**config.mk**
```make
export PLATFORM = ihp-sg13g2
export DESIGN_NAME = histogram_sequencer
export DESIGN_NICKNAME = d
export VERILOG_FILES = /design/src/rtl/histogram_sequencer.sv
export SDC_FILE = /design/constraint.sdc
export NUM_CORES = 1
export LEC_CHECK = 0
export ABC_CLOCK_PERIOD_IN_PS = 2540
export BUFFER_PORTS_ARGS = -buffer_cell sg13g2_buf_2
export CAP_MARGIN = 10
export CELL_PAD_IN_SITES_DETAIL_PLACEMENT = 1
export CELL_PAD_IN_SITES_GLOBAL_PLACEMENT = 1
export CORE_MARGIN = 20
export CORE_UTILIZATION = 46
export DETAILED_ROUTE_END_ITERATION = 10
export PLACE_DENSITY = 0.85
export SYNTH_ARGS = -nofsm -noshare
export SYNTH_HDL_FRONTEND = slang
export SYNTH_SLANG_ARGS = --single-unit
```
**constraint.sdc**
```tcl
create_clock -name clk -period 2.54 [get_ports clk]
set_input_delay 0.508 -clock clk [delete_from_list [all_inputs] [get_ports clk]]
set_output_delay 0.508 -clock clk [all_outputs]
set_load 0.05 [all_outputs]
```
**src/rtl/histogram_sequencer.sv**
```systemverilog
// One histogram pass: clear all bins, stream the image, and accumulate each pixel
// into its bin with a read-increment-write pipeline that forwards same-bin hazards.
module histogram_sequencer #(
   parameter int ADDR_W = 13,
   parameter int PIX_W  = 8,
   parameter int CNT_W  = 16
) (
   input  logic              clk,
   input  logic              reset,
   input  logic              start,
   input  logic [ADDR_W-1:0] num_pixels,
   output logic              busy,
   output logic              done,
   output logic              saturated,
   output logic [ADDR_W-1:0] img_addr,
   input  logic [PIX_W-1:0]  img_data,
   output logic [PIX_W-1:0]  bin_addr,
   output logic [PIX_W-1:0]  bin_raddr,
   output logic              bin_we,
   output logic [CNT_W-1:0]  bin_wdata,
   input  logic [CNT_W-1:0]  bin_rdata
);

   typedef enum logic [2:0] {S_IDLE, S_CLEAR, S_SCAN, S_DRAIN, S_DONE} state_e;

   state_e            state_q, state_d;
   logic [ADDR_W-1:0] n_q, n_d;
   logic [ADDR_W-1:0] k_q, k_d;
   logic [PIX_W-1:0]  clr_q, clr_d;
   logic              drain_q, drain_d;
   logic              sat_q, sat_d;
   logic              vld_p1_q, vld_p1_d;
   logic              vld_p2_q;
   logic [PIX_W-1:0]  pix_p2_q;
   logic              fwd_vld_q;
   logic [PIX_W-1:0]  fwd_addr_q;
   logic [CNT_W-1:0]  fwd_data_q;
   logic [PIX_W-1:0]  raddr_q;
   logic [PIX_W-1:0]  baddr_q;
   logic [CNT_W-1:0]  wdata_q;
   logic              clearing;
   logic              fwd_hit;
   logic [CNT_W-1:0]  old_cnt;
   logic [CNT_W-1:0]  new_cnt;

   function automatic logic [CNT_W-1:0] sat_inc(input logic [CNT_W-1:0] v);
      return (v == {CNT_W{1'b1}}) ? v : v + 1'b1;
   endfunction

   function automatic logic is_full(input logic [CNT_W-1:0] v);
      return v == {CNT_W{1'b1}};
   endfunction

   // The previous write lands in the same cycle as this bin's read, so its data is stale.
   assign fwd_hit  = fwd_vld_q && (fwd_addr_q == pix_p2_q);
   assign old_cnt  = fwd_hit ? fwd_data_q : bin_rdata;
   assign new_cnt  = sat_inc(old_cnt);
   assign clearing = (state_q == S_CLEAR);

   assign img_addr  = k_q;
   assign bin_raddr = vld_p1_q ? img_data : raddr_q;
   assign bin_we    = clearing | vld_p2_q;
   assign bin_addr  = clearing ? clr_q : (vld_p2_q ? pix_p2_q : baddr_q);
   assign bin_wdata = clearing ? '0 : (vld_p2_q ? new_cnt : wdata_q);
   assign saturated = sat_q;

   always_comb begin
      state_d  = state_q;
      n_d      = n_q;
      k_d      = k_q;
      clr_d    = clr_q;
      drain_d  = drain_q;
      sat_d    = sat_q;
      vld_p1_d = 1'b0;
      busy     = 1'b0;
      done     = 1'b0;
      case (state_q)
         S_IDLE: begin
            if (start) begin
               n_d     = num_pixels;
               sat_d   = 1'b0;
               clr_d   = '0;
               state_d = S_CLEAR;
            end
         end
         S_CLEAR: begin
            busy  = 1'b1;
            clr_d = clr_q + 1'b1;
            if (clr_q == {PIX_W{1'b1}}) begin
               if (n_q == '0) begin
                  state_d = S_DONE;
               end else begin
                  state_d = S_SCAN;
                  k_d     = '0;
               end
            end
         end
         S_SCAN: begin
            busy     = 1'b1;
            vld_p1_d = 1'b1;
            if (k_q == n_q - 1'b1) begin
               state_d = S_DRAIN;
               drain_d = 1'b0;
            end else begin
               k_d = k_q + 1'b1;
            end
         end
         S_DRAIN: begin
            busy    = 1'b1;
            drain_d = 1'b1;
            if (drain_q) state_d = S_DONE;
         end
         S_DONE: begin
            done    = 1'b1;
            state_d = S_IDLE;
         end
         default: state_d = S_IDLE;
      endcase
      if (vld_p2_q && is_full(old_cnt)) sat_d = 1'b1;
   end

   always_ff @(posedge clk or negedge reset) begin
      if (!reset) begin
         state_q   <= S_IDLE;
         n_q       <= '0;
         k_q       <= '0;
         clr_q     <= '0;
         drain_q   <= 1'b0;
         sat_q     <= 1'b0;
         vld_p1_q  <= 1'b0;
         vld_p2_q  <= 1'b0;
         fwd_vld_q <= 1'b0;
         raddr_q   <= '0;
         baddr_q   <= '0;
         wdata_q   <= '0;
      end else begin
         state_q   <= state_d;
         n_q       <= n_d;
         k_q       <= k_d;
         clr_q     <= clr_d;
         drain_q   <= drain_d;
         sat_q     <= sat_d;
         // stage 0 -> 1: image read issued
         vld_p1_q  <= vld_p1_d;
         // stage 1 -> 2: bin read issued
         vld_p2_q  <= vld_p1_q;
         // stage 2 -> forward entry
         fwd_vld_q <= vld_p2_q;
         raddr_q   <= bin_raddr;
         baddr_q   <= bin_addr;
         wdata_q   <= bin_wdata;
      end
   end

   always_ff @(posedge clk) begin
      if (vld_p1_q) pix_p2_q <= img_data;
      if (vld_p2_q) begin
         fwd_addr_q <= pix_p2_q;
         fwd_data_q <= new_cnt;
      end
   end

endmodule

```
**ihp-sg13g2_excerpts/config.mk**
```make
# Excerpt of ihp-sg13g2/config.mk
# The design's config.mk overrides what is set with ?=.
export DONT_USE_CELLS += \
sg13g2_lgcp_1 \
sg13g2_sighold \
sg13g2_slgcp_1 \
sg13g2_dfrbp_2
export CORE_MARGIN ?= 17.5
export PLACE_DENSITY ?= 0.65
export MIN_ROUTING_LAYER    ?= Metal2
export MAX_ROUTING_LAYER    ?= Metal5
```
**ihp-sg13g2_excerpts/tech.lef**
```lef
# Excerpt of ihp-sg13g2/lef/sg13g2_tech.lef
LAYER Metal2
  TYPE ROUTING ;
  DIRECTION VERTICAL ;
  PITCH 0.48 ;
  WIDTH 0.20 ;
END Metal2
LAYER Metal3
  TYPE ROUTING ;
  DIRECTION HORIZONTAL ;
  PITCH 0.42 ;
  WIDTH 0.20 ;
END Metal3
LAYER Metal4
  TYPE ROUTING ;
  DIRECTION VERTICAL ;
  PITCH 0.48 ;
  WIDTH 0.20 ;
END Metal4
LAYER Metal5
  TYPE ROUTING ;
  DIRECTION HORIZONTAL ;
  PITCH 0.42 ;
  WIDTH 0.20 ;
END Metal5
# Excerpt of ihp-sg13g2/lef/sg13g2_stdcell.lef
SITE CoreSite
  CLASS CORE ;
  SIZE 0.48 BY 3.78 ;
END CoreSite
```
**ihp-sg13g2_excerpts/setRC.tcl**
```tcl
# Excerpt of ihp-sg13g2/setRC.tcl
# Resistance in kohm and capacitance in pF, per um of wire. Final timing uses extracted values instead.
set_layer_rc -layer Metal2 -resistance 2.53519E-03 -capacitance 1.69121E-04
set_layer_rc -layer Metal3 -resistance 1.54329E-03 -capacitance 1.82832E-04
set_layer_rc -layer Metal4 -resistance 6.31424E-04 -capacitance 1.66454E-04
set_layer_rc -layer Metal5 -resistance 6.84051E-04 -capacitance 8.57431E-05
set_wire_rc -signal -resistance 2.07259E-03 -capacitance 1.73072E-04
set_wire_rc -clock -resistance 2.48603E-03 -capacitance 1.44812E-04
```
**ihp-sg13g2_excerpts/cells.lib**
```liberty
/* Excerpt of the cell library that the flow read, with its values unchanged. Cells: for some kinds
   of gate, the type with the most instances after synthesis of run 1. Some cells of the worst setup
   path after synthesis of run 1 are included. Some of that path's arcs have their delay table, in
   full. Further tables are examples, with their first few index points only. Other cells,
   attributes and tables are omitted. */
/* ihp-sg13g2/lib/sg13g2_stdcell_typ_1p20V_25C.lib */
library (sg13g2_stdcell_typ_1p20V_25C) {
  delay_model : table_lookup;
  capacitive_load_unit (1,pf);
  leakage_power_unit : "1pW";
  time_unit : "1ns";
  voltage_unit : "1V";
  input_threshold_pct_fall : 50;
  input_threshold_pct_rise : 50;
  nom_temperature : 25;
  nom_voltage : 1.2;
  output_threshold_pct_fall : 50;
  output_threshold_pct_rise : 50;
  slew_lower_threshold_pct_fall : 20;
  slew_lower_threshold_pct_rise : 20;
  slew_upper_threshold_pct_fall : 80;
  slew_upper_threshold_pct_rise : 80;
  operating_conditions (sg13g2_stdcell_typ_1p20V_25C) {
    process : 1;
    temperature : 25;
    voltage : 1.2;
  }
  power_lut_template (POWER_7x7ds1) {
    variable_1 : input_transition_time;
    variable_2 : total_output_net_capacitance;
  }
  lu_table_template (TIMING_DELAY_7x7ds1) {
    variable_1 : input_net_transition;
    variable_2 : total_output_net_capacitance;
  }
  power_lut_template (passive_POWER_7x1ds1) {
    variable_1 : input_transition_time;
  }
  cell (sg13g2_a21oi_1) {
    area : 9.072;
    cell_leakage_power : 114.477;
    pin (Y) {
      direction : "output";
      function : "!((A1*A2)+B1)";
      timing () {
        related_pin : "A1";
        timing_sense : negative_unate;
        timing_type : combinational;
        cell_rise (TIMING_DELAY_7x7ds1) {
          index_1 ("0.0186, 0.0966, 0.174, 0.3294, 0.6408, 1.263, 2.5074");
          index_2 ("0.001, 0.0234, 0.039, 0.0648, 0.108, 0.18, 0.3");
          values ( \
            "0.0469102, 0.178703, 0.268736, 0.417645, 0.666346, 1.08112, 1.77306", \
            "0.0726478, 0.211162, 0.301619, 0.450773, 0.700058, 1.11469, 1.80719", \
            "0.0867366, 0.238452, 0.33006, 0.479457, 0.728737, 1.14493, 1.8359", \
            "0.104241, 0.286579, 0.384197, 0.536899, 0.787412, 1.20277, 1.8944", \
            "0.123357, 0.362764, 0.476565, 0.644055, 0.90416, 1.32262, 2.015", \
            "0.142695, 0.469674, 0.613915, 0.814119, 1.10644, 1.5496, 2.25152", \
            "0.167298, 0.610371, 0.806202, 1.06678, 1.42268, 1.93598, 2.69387" \
          );
        }
      }
    }
    pin (A1) {
      direction : "input";
      capacitance : 0.00301392;
    }
    pin (A2) {
      direction : "input";
      capacitance : 0.00304949;
    }
    pin (B1) {
      direction : "input";
      capacitance : 0.00287829;
    }
  }
  cell (sg13g2_dfrbpq_1) {
    area : 48.9888;
    cell_leakage_power : 510.516;
    pin (Q) {
      direction : "output";
      function : "IQ";
    }
    pin (CLK) {
      direction : "input";
      capacitance : 0.00276968;
      internal_power () {
        rise_power (passive_POWER_7x1ds1) {
          index_1 ("0.0186, 0.0966");
          values ( \
            "0.0110468, 0.0106605" \
          );
        }
      }
    }
    pin (D) {
      direction : "input";
      capacitance : 0.00141962;
    }
    pin (RESET_B) {
      direction : "input";
      capacitance : 0.00508666;
    }
    ff (IQ,IQN) {
      clear : "RESET_B'";
      clocked_on : "CLK";
      next_state : "D";
    }
  }
  cell (sg13g2_mux2_1) {
    area : 18.144;
    cell_leakage_power : 246.339;
    pin (X) {
      direction : "output";
      function : "(!S*A0)+(S*A1)";
      timing () {
        related_pin : "A0";
        timing_sense : positive_unate;
        timing_type : combinational;
        cell_rise (TIMING_DELAY_7x7ds1) {
          index_1 ("0.0186, 0.0966, 0.174, 0.3294, 0.6408, 1.263, 2.5074");
          index_2 ("0.001, 0.0234, 0.039, 0.0648, 0.108, 0.18, 0.3");
          values ( \
            "0.0777625, 0.147273, 0.190965, 0.26268, 0.382368, 0.581847, 0.913768", \
            "0.112718, 0.182556, 0.226343, 0.298075, 0.417865, 0.617136, 0.948978", \
            "0.136505, 0.207222, 0.25115, 0.32316, 0.442973, 0.642231, 0.974335", \
            "0.170835, 0.242963, 0.286643, 0.35909, 0.479003, 0.678387, 1.01013", \
            "0.218396, 0.296652, 0.339802, 0.411553, 0.53116, 0.730301, 1.06282", \
            "0.278558, 0.370748, 0.41202, 0.483438, 0.602774, 0.802315, 1.13396", \
            "0.350312, 0.463567, 0.511556, 0.583101, 0.703297, 0.902573, 1.23461" \
          );
        }
      }
      internal_power () {
        related_pin : "S";
        rise_power (POWER_7x7ds1) {
          index_1 ("0.0186, 0.0966, 0.174");
          index_2 ("0.001, 0.0234");
          values ( \
            "0.00907677, 0.00945737", \
            "0.00898543, 0.00934673", \
            "0.00895423, 0.00924473" \
          );
        }
      }
    }
    pin (A0) {
      direction : "input";
      capacitance : 0.00278055;
    }
    pin (A1) {
      direction : "input";
      capacitance : 0.00288461;
    }
    pin (S) {
      direction : "input";
      capacitance : 0.00505031;
    }
  }
  cell (sg13g2_nand3_1) {
    area : 9.072;
    cell_leakage_power : 87.1848;
    pin (Y) {
      direction : "output";
      function : "!(A*B*C)";
      timing () {
        related_pin : "C";
        timing_sense : negative_unate;
        timing_type : combinational;
        cell_fall (TIMING_DELAY_7x7ds1) {
          index_1 ("0.0186, 0.0966, 0.174, 0.3294, 0.6408, 1.263, 2.5074");
          index_2 ("0.001, 0.0234, 0.039, 0.0648, 0.108, 0.18, 0.3");
          values ( \
            "0.0571511, 0.192513, 0.285443, 0.439264, 0.696317, 1.12471, 1.839", \
            "0.0828929, 0.223763, 0.317191, 0.471129, 0.728545, 1.15743, 1.87152", \
            "0.099889, 0.250183, 0.344842, 0.499122, 0.756678, 1.18554, 1.8998", \
            "0.123249, 0.295429, 0.395541, 0.55316, 0.811579, 1.24064, 1.95658", \
            "0.153729, 0.37037, 0.482429, 0.65214, 0.919915, 1.35218, 2.06685", \
            "0.191117, 0.4857, 0.621321, 0.817591, 1.11162, 1.56554, 2.29138", \
            "0.248953, 0.650458, 0.832689, 1.07665, 1.42319, 1.93123, 2.70611" \
          );
        }
      }
    }
    pin (A) {
      direction : "input";
      capacitance : 0.00287977;
    }
    pin (B) {
      direction : "input";
      capacitance : 0.00300949;
    }
    pin (C) {
      direction : "input";
      capacitance : 0.00297917;
    }
  }
  cell (sg13g2_o21ai_1) {
    area : 9.072;
    cell_leakage_power : 126.64;
    pin (Y) {
      direction : "output";
      function : "!((A1+A2)*B1)";
    }
    pin (A1) {
      direction : "input";
      capacitance : 0.00337155;
    }
    pin (A2) {
      direction : "input";
      capacitance : 0.0033406;
    }
    pin (B1) {
      direction : "input";
      capacitance : 0.00320963;
    }
  }
}
```
Word-level counts from Yosys, hierarchy flattened:

Index checks and enable logic that the tools add are counted.

* flip-flop bits (word level): 106
* word-level logic and storage cells: 77
* input bits: 40

* eq/ne operators: 14
* add/subtract/negate cells: 4
* reductions and logical operators: 16
* muxes and demuxes: 27
* bitwise logic cells: 1

Operators by type and width (number)
* $mux 16: 4
* $mux 13: 3
* $mux 8: 4
* $pmux 13 s2: 1
* $add 16x1->16 const B: 1
* $eq 16x16->1 const B: 1
* $pmux 8 s2: 1
* $mux 3: 5
* $add 13x1->13 const B: 1
* $eq 13x13->1: 1
* $logic_not 13->1: 1
* $sub 13x1->13 const B: 1
* $pmux 3 s4: 1
* $ne 2x2->1 const B: 5
* $reduce_bool 2->1: 5
* $add 8x1->8 const B: 1
* $eq 8x8->1: 1
* $eq 8x8->1 const B: 1
* $reduce_and 2->1: 4
* $reduce_and 4->1: 2
* $mux 1: 7
* $eq 3x2->1 const B: 2
* $eq 3x1->1 const B: 1
* $eq 3x3->1 const B: 1
* other kinds (6): 7

Depth between registers and ports, before layout:

Gate-level depths: netlist of run 1.

* depth after elaboration: 7
* gate-level depth with buffers: 11
* depth with buffers taken out: 8

Least setup slack after synthesis of run 1:

Ideal clock, no wire load.

* path kind: input to output
* from: input bin_rdata[2]
* to: output bin_wdata[0]
* required time: 2032 ps
* slack: 113 ps
* stages: 9
* arrival: 1919 ps
* cell sequence: nand3_1 -> buf_1 -> nor4_1 -> and3_1 -> mux2_1 -> a21oi_1 -> buf_2 -> buf_2 -> a21oi_1

* cells in the longest elaborated chain, start to end: 5

Ends and longest elaborated chain
* start, declared: line 21 `input logic [CNT_W-1:0] bin_rdata`
* $mux 16: line 56 `assign old_cnt = fwd_hit ? fwd_data_q : bin_rdata;`
* $eq 16x16->1: line 47 `return (v == {CNT_W{1'b1}}) ? v : v + 1'b1;`
* $mux 16: line 47
* $mux 16 (2 in series): line 64 `assign bin_wdata = clearing ? '0 : (vld_p2_q ? new_cnt : wdata_q);`
* end, declared: line 20 `output logic [CNT_W-1:0] bin_wdata,`

No other way between the ends.

Worst setup path in the final report of run 1:

* from: register pix_p2_q[3]
* to: output bin_wdata[9]

* cells in the longest elaborated chain, start to end: 7
* elaborated cells on any way between the ends: 8

Ends and longest elaborated chain
* start, declared: line 34 `logic [PIX_W-1:0] pix_p2_q;`
* start signal, assigned: line 156 `if (vld_p1_q) pix_p2_q <= img_data;`
* $eq 8x8->1 (*): line 55 `assign fwd_hit = fwd_vld_q && (fwd_addr_q == pix_p2_q);`
* $logic_and 1x1->1 (*): line 55
* $mux 16 (*): line 56
* $add 16x1->16 or $eq 16x16->1 (tied branches): line 47
* $mux 16 (*): line 47
* $mux 16 (*) (2 in series): line 64

Mark *: on every way between the ends. The rest lies on a longest branch, timed or not.

Use of the excerpt's cells after synthesis of run 1:

Cells by type
* dfrbpq_1: number 106, area of all instances 5192.8 µm²
* o21ai_1: number 54, area of all instances 489.9 µm²
* a21oi_1: number 47, area of all instances 426.4 µm²
* mux2_1: number 45, area of all instances 816.5 µm²
* nand3_1: number 34, area of all instances 308.4 µm²
* other types (32): number 301, area of all instances 3018.8 µm²
* all cells: number 587, area of all instances 10252.8 µm²

Slew, load and delay along the worst setup path after synthesis of run 1:

Ideal clock, no wire load.

* path kind: input to output
* arrival at the input port: 0.5080 ns

Arc by arc
* nand3_1: arc C->Y, transitions rise->fall, input transition 0.0000 ns, fanout 1, output load 0.0022 pF, cell delay 0.0584 ns, output arrival 0.5664 ns
* buf_1: arc A->X, transitions fall->fall, input transition 0.0422 ns, fanout 5, output load 0.0172 pF, cell delay 0.1028 ns, output arrival 0.6692 ns
* nor4_1: arc C->Y, transitions fall->rise, input transition 0.0620 ns, fanout 5, output load 0.0151 pF, cell delay 0.2792 ns, output arrival 0.9484 ns
* and3_1: arc B->X, transitions rise->rise, input transition 0.3096 ns, fanout 2, output load 0.0058 pF, cell delay 0.1993 ns, output arrival 1.1477 ns
* mux2_1: arc A0->X, transitions rise->rise, input transition 0.0489 ns, fanout 4, output load 0.0116 pF, cell delay 0.1241 ns, output arrival 1.2718 ns
* a21oi_1: arc A1->Y, transitions rise->fall, input transition 0.0642 ns, fanout 1, output load 0.0026 pF, cell delay 0.0637 ns, output arrival 1.3355 ns
* buf_2: arc A->X, transitions fall->fall, input transition 0.0440 ns, fanout 10, output load 0.0278 pF, cell delay 0.1091 ns, output arrival 1.4447 ns
* buf_2: arc A->X, transitions fall->fall, input transition 0.0550 ns, fanout 10, output load 0.0301 pF, cell delay 0.1175 ns, output arrival 1.5622 ns
* a21oi_1: arc A1->Y, transitions fall->rise, input transition 0.0585 ns, fanout 2, output load 0.0514 pF, cell delay 0.3573 ns, output arrival 1.9194 ns

* arrival: 1.9194 ns
* required time: 2.0320 ns
* slack: 0.1126 ns

==> impl_metrics.env, run 1 <==
export IMPL_status="complete, but fails checks"
export IMPL_violations="fanout limit"
export IMPL_fin_util=0.576
export IMPL_rsz0062_at_grt="true"
export IMPL_fmax_mhz=417
export IMPL_cap_violations=0
export IMPL_period_needed_ps=2400
export IMPL_place_area_um2=11200
export IMPL_cts_tree="built"
export IMPL_critPathMaxFanout=8
export IMPL_final_hold_violation_count=0
export IMPL_ff_latch_area_um2=5200
export IMPL_initial_core_util=0.480
export IMPL_fin_ws_ps=140
export IMPL_drv_fanout=1
export IMPL_avgViaCountPerCell=6.33
export IMPL_route_layer_metal2_wl_mm=12.9
export IMPL_grt_pass1_vias=4871
export IMPL_wl_mm=22.3
export IMPL_nets=777
export IMPL_num_vias=4690
export IMPL_slew_violations=0
export IMPL_gp_congestion=0.522
export IMPL_drcViolationCount=0
export IMPL_power_density_nw_per_um2=419
export IMPL_grt_use_total=0.0824
export IMPL_hp_class="flip-flop to flip-flop"
export IMPL_grt_pass1_wl_mm=34.0
export IMPL_tightest_slew_ps=488
export IMPL_yosysTopAreaCellShare=0.506
export IMPL_worstPathArrival_ps=1890
export IMPL_slew_headroom=0.805
export IMPL_period_share=0.945
export IMPL_critPathCaptureType="output pin"
export IMPL_multi_input_area_um2=4570
export IMPL_holdWs_ps=274
export IMPL_top_layer="Metal4"
export IMPL_num_fill_cells=1387
export IMPL_worst_setup_path_type="flip-flop to output pin"
export IMPL_p_leak_nw=571
export IMPL_path_clk_slew_ps=30
export IMPL_max_vdd_ir_drop_mv=4.17
export IMPL_pre_cts_ws_ps=91.2
export IMPL_cts_buffers=17
export IMPL_setup_violations=0
export IMPL_post_drt_wl_per_cell_um=30.1
export IMPL_taps=0
export IMPL_clockBufferDepth=2
export IMPL_metal4WireLength_um=508
export IMPL_yosys_area_top_type="dfrbpq_1"
export IMPL_syn_area_um2=10300
export IMPL_yosys_warnings=1
export IMPL_dpl_cell_count=711
export IMPL_cts_max_level=4
export IMPL_fin_skew_ps=23.7
export IMPL_dr_wl_metal3_mm=8.90
export IMPL_yosysMostFrequentCell="dfrbpq_1"
export IMPL_die_x_um=189
export IMPL_grt_overflow=0
export IMPL_ant_nets=0
export IMPL_yosysSeqAreaShare=0.506
export IMPL_p_total_mw=5.16
export IMPL_final_cell_area_um2=12300
export IMPL_antenna_found_initial=0
export IMPL_die_h_um=189
export IMPL_synthCells=587
export IMPL_fin_cells=741
export IMPL_drive_gt1_frac=0.198
export IMPL_num_rows=38
export IMPL_required_ps=2030
export IMPL_numPortBuffers=88
export IMPL_dp_hpwl_mm=17.0
export IMPL_ios=89
export IMPL_diodes=0
export IMPL_grt_max_degree=17
export IMPL_ys_flop_type="dfrbpq_1"
export IMPL_synthDistinctLibCells=37
export IMPL_fin_setup_tns_ps=0
export IMPL_cts_sinks=106
export IMPL_drt_initial_drc_count=266
export IMPL_synth_seq_cells=106
export IMPL_start_kind="flip-flop"
export IMPL_synth_area_leaders="dfrbpq_1 51%, mux2_1 8.0%, o21ai_1 4.8%"
export IMPL_coreArea_um2=21400
export IMPL_synthTopCellsByCount="106 x dfrbpq_1, 54 x o21ai_1, 47 x a21oi_1, 45 x mux2_1"
export IMPL_clkLatencyLatePin_ps=310
export IMPL_dieArea_um2=35800
export IMPL_cts_root_buf="buf_8"
export IMPL_first_pass_iters=4
export IMPL_avgSynthCellArea_um2=17.5
export IMPL_area_growth_pct=20.0
[registers in the layout (all words and copies together) (netlist names)]
register and count:
pix_p2_q 8, raddr_q 8, fwd_vld_q 1, img_addr 13, n_q 13, fwd_data_q 16, state_q 3, wdata_q 16
saturated 1, clr_q 8, drain_q 1, baddr_q 8, fwd_addr_q 8, vld_p1_q 1, vld_p2_q 1
[per-layer routing]
metal	GRT usage	up-vias
Metal4	0.000372	0
Metal5	0	-
Metal2	0.226	2205
Metal1	-	2402
Metal3	0.116	83
[timing repair]
| item | CTS | global route |
|---|---|---|
| pin swaps | 1 | 9 |
| hold buffers | 0 | 0 |
| resized for setup | 11 | 37 |
| setup buffers | 1 | 6 |
| endpoints found under the setup margin | 14 | 16 |
[cell type report]
type / count / area share
clock inverter: 6 / 0.00265
timing repair buffer: 139 / 0.110
sequential: 106 / 0.423
tie: 32 / 0.0189
multi-input combinational: 410 / 0.371
inverter: 31 / 0.0139
clock buffer: 17 / 0.0609
[layout by cell type (no fill, tap or decap), drive strengths merged, types with 15 or more instances in the layout]
| master | Yosys | routed |
|---|---|---|
| o21ai | 54 | 54 |
| nor2 | 30 | 30 |
| mux2 | 47 | 47 |
| a21oi | 48 | 48 |
| xnor2 | 27 | 27 |
| inv | 31 | 37 |
| buf | 39 | 156 |
| nand3 | 34 | 34 |
| and2 | 28 | 28 |
| a21o | 15 | 15 |
| dfrbpq | 106 | 106 |
| tiehi | 1 | 32 |
| nand2 | 36 | 36 |
[power by group]
group | total [mW] | switching [mW] | internal, mW
registers | 2.73 | 0.150 | 2.58
clock network | 1.45 | 0.494 | 0.951
logic | 0.978 | 0.627 | 0.351
total | 5.16 | 1.27 | 3.88
[kinds of logic after synthesis]
group | Yosys count | synth area share
buf+inv | 70 | 0.0538
xor+xnor | 36 | 0.0510
flops | 106 | 0.506
mux | 47 | 0.0835
compound gates | 128 | 0.122
simple gates | 199 | 0.183
other cells | 1 | 0.000708
[worst paths after layout]
kind                                     end  slack (ps)  depth (start not counted)        start
worst max-delay path            bin_wdata[9]         140                         12  pix_p2_q[3]
worst min-delay path               fwd_vld_q         270                          0     vld_p2_q
worst max register to register  img_addr[12]         310                         10       n_q[0]
worst min register to register     fwd_vld_q         270                          0     vld_p2_q
max in group asynchronous         state_q[2]        1500                          3        reset
min in group asynchronous             n_q[7]         480                          1        reset
[critical path: stages, from the launching register on]
cell and delay, ps:
dfrbpq_1 220, xnor2_1 120, nand3_1 130, nor3_2 130
buf_2 130, buf_8 90, mux2_1 190, inv_1 60
a21oi_2 70, buf_2 110, o21ai_1 70, nor2b_2 160
buf_8 110
(Power assumes the default switching activity.)
==> inputs of run 2 (changes only) <==
==> config.mk (replaced) <==
export PLATFORM = ihp-sg13g2
export DESIGN_NAME = histogram_sequencer
export DESIGN_NICKNAME = d
export VERILOG_FILES = /design/src/rtl/histogram_sequencer.sv
export SDC_FILE = /design/constraint.sdc
export NUM_CORES = 1
export LEC_CHECK = 0
export ABC_CLOCK_PERIOD_IN_PS = 2000
export BUFFER_PORTS_ARGS = -buffer_cell sg13g2_buf_2
export CAP_MARGIN = 10
export CELL_PAD_IN_SITES_DETAIL_PLACEMENT = 1
export CELL_PAD_IN_SITES_GLOBAL_PLACEMENT = 1
export CORE_MARGIN = 20
export CORE_UTILIZATION = 42
export DETAILED_ROUTE_END_ITERATION = 10
export PLACE_DENSITY = 0.82
export SYNTH_ARGS = -nofsm -noshare
export SYNTH_HDL_FRONTEND = slang
export SYNTH_SLANG_ARGS = --single-unit
==> constraint.sdc (replaced) <==
create_clock -name clk -period 2 [get_ports clk]
set_input_delay 0.4 -clock clk [delete_from_list [all_inputs] [get_ports clk]]
set_output_delay 0.4 -clock clk [all_outputs]
set_load 0.05 [all_outputs]
==> impl_metrics.env, run 2 (synthesized netlist as in run 1, its figures left out) <==
export IMPL_grt_overflow=0
export IMPL_wl_mm=24.7
export IMPL_cpMaxStageDelayCell="dfrbpq_1"
export IMPL_num_rows=40
export IMPL_path_clk_slew_ps=30
export IMPL_antenna_found_initial=0
export IMPL_cpLargestDelayFamily="buffers and inverters"
export IMPL_grt_pass1_wl_mm=37.0
export IMPL_clkLatencyLatePin_ps=300
export IMPL_fin_ws_ps=-380
export IMPL_hp_class="input pin to flip-flop"
export IMPL_initial_core_util=0.435
export IMPL_cts_root_buf="buf_8"
export IMPL_mostFrequentLayoutCells="101 x buf_1, 99 x dfrbpq_1, 81 x buf_2, 54 x o21ai_1, 42 x mux2_1"
export IMPL_status="complete, but fails checks"
export IMPL_cts_tree="built"
export IMPL_setup_violations=17
export IMPL_period_needed_ps=2380
export IMPL_avgViaCountPerCell=6.35
export IMPL_grt_use_total=0.0834
export IMPL_p_leak_nw=660
export IMPL_worstPathArrival_ps=2550
export IMPL_cap_violations=0
export IMPL_critPathMaxStageDelay_ps=200
export IMPL_drt_initial_drc_count=307
export IMPL_tightest_slew_ps=328
export IMPL_p_total_mw=6.62
export IMPL_grt_max_degree=17
export IMPL_reg_top3="fwd_data_q (16), wdata_q (16)"
export IMPL_cts_max_level=4
export IMPL_die_h_um=196
export IMPL_critPathMaxFanout=8
export IMPL_final_hold_violation_count=0
export IMPL_critPathCaptureType="flip-flop"
export IMPL_path_cells="xnor2_1, nand3_1, nor3_2, buf_8, mux2_1, inv_2, a21oi_2, buf_8, and2_2, buf_1, buf_1, buf_2, buf_1, buf_1, buf_1, buf_1, buf_1, buf_1, buf_1, buf_1, buf_1, a21oi_1"
export IMPL_dr_wl_metal3_mm=9.71
export IMPL_rsz0062_at_grt="true"
export IMPL_area_growth_pct=28.0
export IMPL_gp_congestion=0.525
export IMPL_hold_depth=2
export IMPL_ant_nets=0
export IMPL_ios=89
export IMPL_slew_violations=0
export IMPL_r2r_cells=22
export IMPL_fin_skew_ps=6.18
export IMPL_dp_hpwl_mm=17.1
export IMPL_min_delay_start="num_pixels[4]"
export IMPL_num_vias=5144
export IMPL_cts_buffers=17
export IMPL_drcViolationCount=0
export IMPL_cts_sinks=106
export IMPL_power_density_nw_per_um2=505
export IMPL_crit_path_frequent_cell="buf_1"
export IMPL_ctsHoldBuffers=0
export IMPL_first_pass_iters=4
export IMPL_period_share=1.19
export IMPL_grt_pass1_vias=5221
export IMPL_ff_latch_area_um2=5210
export IMPL_die_x_um=196
export IMPL_worst_setup_path_type="flip-flop to flip-flop"
export IMPL_coreArea_um2=23600
export IMPL_top_layer="Metal5"
export IMPL_drv_fanout=1
export IMPL_slew_headroom=0.869
export IMPL_num_fill_cells=1556
export IMPL_violations="fanout limit, setup timing"
export IMPL_fmax_mhz=420
export IMPL_r2r_start="pix_p2_q[3]"
export IMPL_route_layer_metal2_wl_mm=14.4
export IMPL_required_ps=2170
export IMPL_fin_cells=810
export IMPL_dpl_cell_count=735
export IMPL_max_vdd_ir_drop_mv=8.78
export IMPL_nets=846
export IMPL_taps=0
export IMPL_multi_input_area_um2=4630
export IMPL_metal4WireLength_um=620
export IMPL_numPortBuffers=88
export IMPL_layout_commonest_cell="buf_1"
export IMPL_cp_buffers_inverters=15
export IMPL_r2r_end="fwd_data_q[11]"
export IMPL_post_drt_wl_per_cell_um=30.5
export IMPL_ff2ff_setup_slack_ps=-380
export IMPL_dieArea_um2=38500
export IMPL_drive_gt1_frac=0.216
export IMPL_start_kind="flip-flop"
export IMPL_hold_path_end="n_q[4]"
export IMPL_clockBufferDepth=2
export IMPL_diodes=0
[run 2: cell types whose count changed in the layout (fill, tap and decap cells not counted), moves of 3 or more]
cell	before	now
buf_1	42	101
buf_8	11	22
a21oi_1	40	35
a21oi_2	8	13
and2_1	27	24
and2_2	1	4
dfrbpq_1	102	99
dfrbpq_2	4	7
[run 2: worst max-delay path by stage]
stage                  startpoint        endpoint  slack, ps  cells after the start
global placement     bin_rdata[2]    bin_wdata[9]         -5                     10
floorplan            bin_rdata[2]   bin_wdata[13]          7                      8
finish                pix_p2_q[3]  fwd_data_q[11]       -380                     22
CTS                   pix_p2_q[2]    bin_wdata[9]       -260                     11
detailed placement    pix_p2_q[0]    bin_wdata[2]        -70                     11
global route        fwd_addr_q[2]  fwd_data_q[11]       -520                     21
[run 2: layout make-up]
class                           count  area share
Sequential cell                   106       0.397
Multi-Input combinational cell    410       0.353
Timing Repair Buffer              208       0.160
Clock buffer                       17      0.0571
Tie cell                           32      0.0177
Inverter                           31      0.0133
Clock inverter                      6     0.00249
[run 2: where the power goes]
part	internal, mW	switching [mW]	total, mW
clock	1.21	0.629	1.84
combinational	0.500	0.812	1.31
sequential	3.28	0.195	3.47
[run 2: stage by stage]
stage               area [µm²]  hold slack (ps)  setup TNS [ps]   util  worst slack (ps)
floorplan                10600              191               0      -              7.09
global placement         11500              275           -10.2  0.488             -5.13
detailed placement       11500              280            -495  0.488             -73.9
CTS                      12800              276           -3570  0.545              -263
global route             13100              273           -7610  0.556              -521
finish                   13100              293           -5550  0.556              -380
[run 2: timing repair]
item	4_1_cts	5_1_grt
pin swaps	18	17
setup buffers	32	21
cloned	0	0
resized for setup	55	15
setup endpoints to repair	16	38
[run 2: layer usage]
layer	up-vias	GRT usage
Metal1	2537	-
Metal2	2491	0.232
Metal3	114	0.114
Metal4	2	0.00115
Metal5	-	0
==> inputs of run 3 (changes only) <==
==> config.mk (replaced) <==
export PLATFORM = ihp-sg13g2
export DESIGN_NAME = histogram_sequencer
export DESIGN_NICKNAME = d
export VERILOG_FILES = /design/src/rtl/histogram_sequencer.sv
export SDC_FILE = /design/constraint.sdc
export NUM_CORES = 1
export LEC_CHECK = 0
export ABC_CLOCK_PERIOD_IN_PS = 2700
export BUFFER_PORTS_ARGS = -buffer_cell sg13g2_buf_2
export CAP_MARGIN = 10
export CELL_PAD_IN_SITES_DETAIL_PLACEMENT = 1
export CELL_PAD_IN_SITES_GLOBAL_PLACEMENT = 1
export CORE_MARGIN = 20
export CORE_UTILIZATION = 46
export DETAILED_ROUTE_END_ITERATION = 10
export GPL_TIMING_DRIVEN = 0
export PLACE_DENSITY = 0.85
export SYNTH_ARGS = -nofsm -noshare
export SYNTH_HDL_FRONTEND = slang
export SYNTH_SLANG_ARGS = --single-unit
==> constraint.sdc (replaced) <==
create_clock -name clk -period 2.7 [get_ports clk]
set_input_delay 0.54 -clock clk [delete_from_list [all_inputs] [get_ports clk]]
set_output_delay 0.54 -clock clk [all_outputs]
set_load 0.05 [all_outputs]
==> impl_metrics.env, run 3 (synthesized netlist as in run 1, its figures left out) <==
export IMPL_status="complete, but fails checks"
export IMPL_violations="fanout limit"
export IMPL_clockPowerShare=0.275
export IMPL_period_needed_ps=2590
export IMPL_critPathCaptureType="output pin"
export IMPL_path_clk_slew_ps=30
export IMPL_avgViaCountPerCell=6.34
export IMPL_mostFrequentLayoutCells="99 x dfrbpq_1, 82 x buf_2, 73 x buf_1, 54 x o21ai_1, 44 x mux2_1"
export IMPL_fmax_mhz=386
export IMPL_cts_buffers=17
export IMPL_seqPwrFrac=0.514
export IMPL_initial_core_util=0.480
export IMPL_hp_class="flip-flop to flip-flop"
export IMPL_num_rows=38
export IMPL_wl_mm=23.8
export IMPL_worstPathArrival_ps=2050
export IMPL_r2r_start="n_q[1]"
export IMPL_grt_overflow=0
export IMPL_worst_setup_path_type="flip-flop to output pin"
export IMPL_dp_hpwl_mm=17.9
export IMPL_place_area_um2=11500
export IMPL_layout_commonest_cell="dfrbpq_1"
export IMPL_required_ps=2160
export IMPL_reg_top3="fwd_data_q (16), wdata_q (16)"
export IMPL_clkLatencyLatePin_ps=300
export IMPL_post_drt_wl_per_cell_um=30.5
export IMPL_critPathMaxFanout=3
export IMPL_fin_ws_ps=108
export IMPL_pre_cts_ws_ps=-439
export IMPL_drv_fanout=1
export IMPL_nets=816
export IMPL_p_total_mw=4.93
export IMPL_final_hold_violation_count=0
export IMPL_drive_gt1_frac=0.201
export IMPL_numPortBuffers=88
export IMPL_cap_violations=0
export IMPL_period_share=0.960
export IMPL_start_kind="flip-flop"
export IMPL_grt_max_degree=17
export IMPL_dieArea_um2=35800
export IMPL_area_growth_pct=23.9
export IMPL_diodes=0
export IMPL_critPathLaunch="pix_p2_q[3]"
export IMPL_drt_initial_drc_count=272
export IMPL_taps=0
export IMPL_setup_violations=0
export IMPL_grt_pass1_wl_mm=36.4
export IMPL_grt_use_total=0.0887
export IMPL_cts_root_buf="buf_8"
export IMPL_power_share_switching=0.248
export IMPL_min_delay_start="vld_p1_q"
export IMPL_final_cell_area_um2=12700
export IMPL_drcViolationCount=0
export IMPL_tightest_slew_ps=444
export IMPL_p_leak_nw=545
export IMPL_slew_headroom=0.823
export IMPL_internal_power_mw=3.71
export IMPL_switchingPower_mw=1.22
export IMPL_fin_skew_ps=8.22
export IMPL_cts_max_level=4
export IMPL_die_x_um=189
export IMPL_power_density_nw_per_um2=388
export IMPL_num_vias=4948
export IMPL_ios=89
export IMPL_gp_congestion=0.515
export IMPL_cts_sinks=106
export IMPL_slew_violations=0
export IMPL_num_fill_cells=1372
export IMPL_power_frac_comb=0.211
export IMPL_max_vdd_ir_drop_mv=10.7
export IMPL_clockBufferDepth=2
export IMPL_grt_pass1_vias=5164
export IMPL_first_pass_iters=4
export IMPL_coreArea_um2=21400
export IMPL_ant_nets=0
export IMPL_antenna_found_initial=0
export IMPL_die_h_um=189
export IMPL_cts_tree="built"
run 3: area by class of cell:
cell class                 count  area (µm²)  area share
timing repair buffer         141        1360       0.107
multi-input combinational    410        4580       0.361
inverter                      31         171      0.0134
clock buffer                  17         749      0.0590
clock inverter                 6        32.7     0.00257
buffer                        37         372      0.0293
tie                           32         232      0.0183
sequential                   106        5210       0.410
run 3: stage by stage:
step | util | setup TNS [ps] | hold WS, ps | std cells
4_1_cts | 0.587 | 0 | 203 | 769
3_3_place_gp | 0.528 | -913 | 195 | 706
3_5_place_dp | 0.538 | -3690 | 203 | 738
2_1_floorplan | - | 0 | 191 | 618
5_1_grt | 0.594 | -199 | 210 | 780
6_report | 0.594 | 0 | 211 | 780
run 3: power groups by stage:
stage / clock network [mW] / logic [mW] / registers [mW]
6_report: 1.36 / 1.04 / 2.54
5_1_grt: 1.44 / 1.14 / 2.56
4_1_cts: 1.38 / 1.04 / 2.54
3_5_place_dp: 0 / 1.03 / 2.55
3_3_place_gp: 0 / 0.959 / 2.54
2_1_floorplan: 0 / 0.723 / 2.52
run 3: what timing repair did:
| item | CTS | global route |
|---|---|---|
| endpoints found under the setup margin | 16 | 14 |
| hold buffers | 0 | 0 |
| pin swaps | 5 | 14 |
| setup buffers | 9 | 13 |
| gates cloned | 0 | 0 |
| gates resized for setup | 34 | 18 |
run 3: worst paths after layout:
path	end	slack [ps]	cells after the start
setup reg to reg	img_addr[11]	600	12
setup / recovery	bin_wdata[10]	110	15
hold reg to reg	vld_p2_q	210	0
min in group asynchronous	n_q[9]	590	2
max in group asynchronous	n_q[7]	1500	4
hold / removal	vld_p2_q	210	0
run 3: routing by layer:
layer   global-route usage  up-vias  wire (µm)
Metal1                   -     2471          -
Metal2               0.246     2342      13600
Metal3               0.121      135       9220
Metal4             0.00186        0       1020
Metal5                   0        -          0
run 3: critical path, cell delays in order, from the launching register on:
cell      delay [ps]
dfrbpq_1         230
xnor2_1          140
nand3_1          120
nor3_2           190
buf_1            120
buf_1             70
buf_1             70
buf_1             70
buf_1             70
buf_1             70
and3_1           120
o21ai_1           80
xor2_1           120
and2_2           100
nor2_2            80
buf_8            110
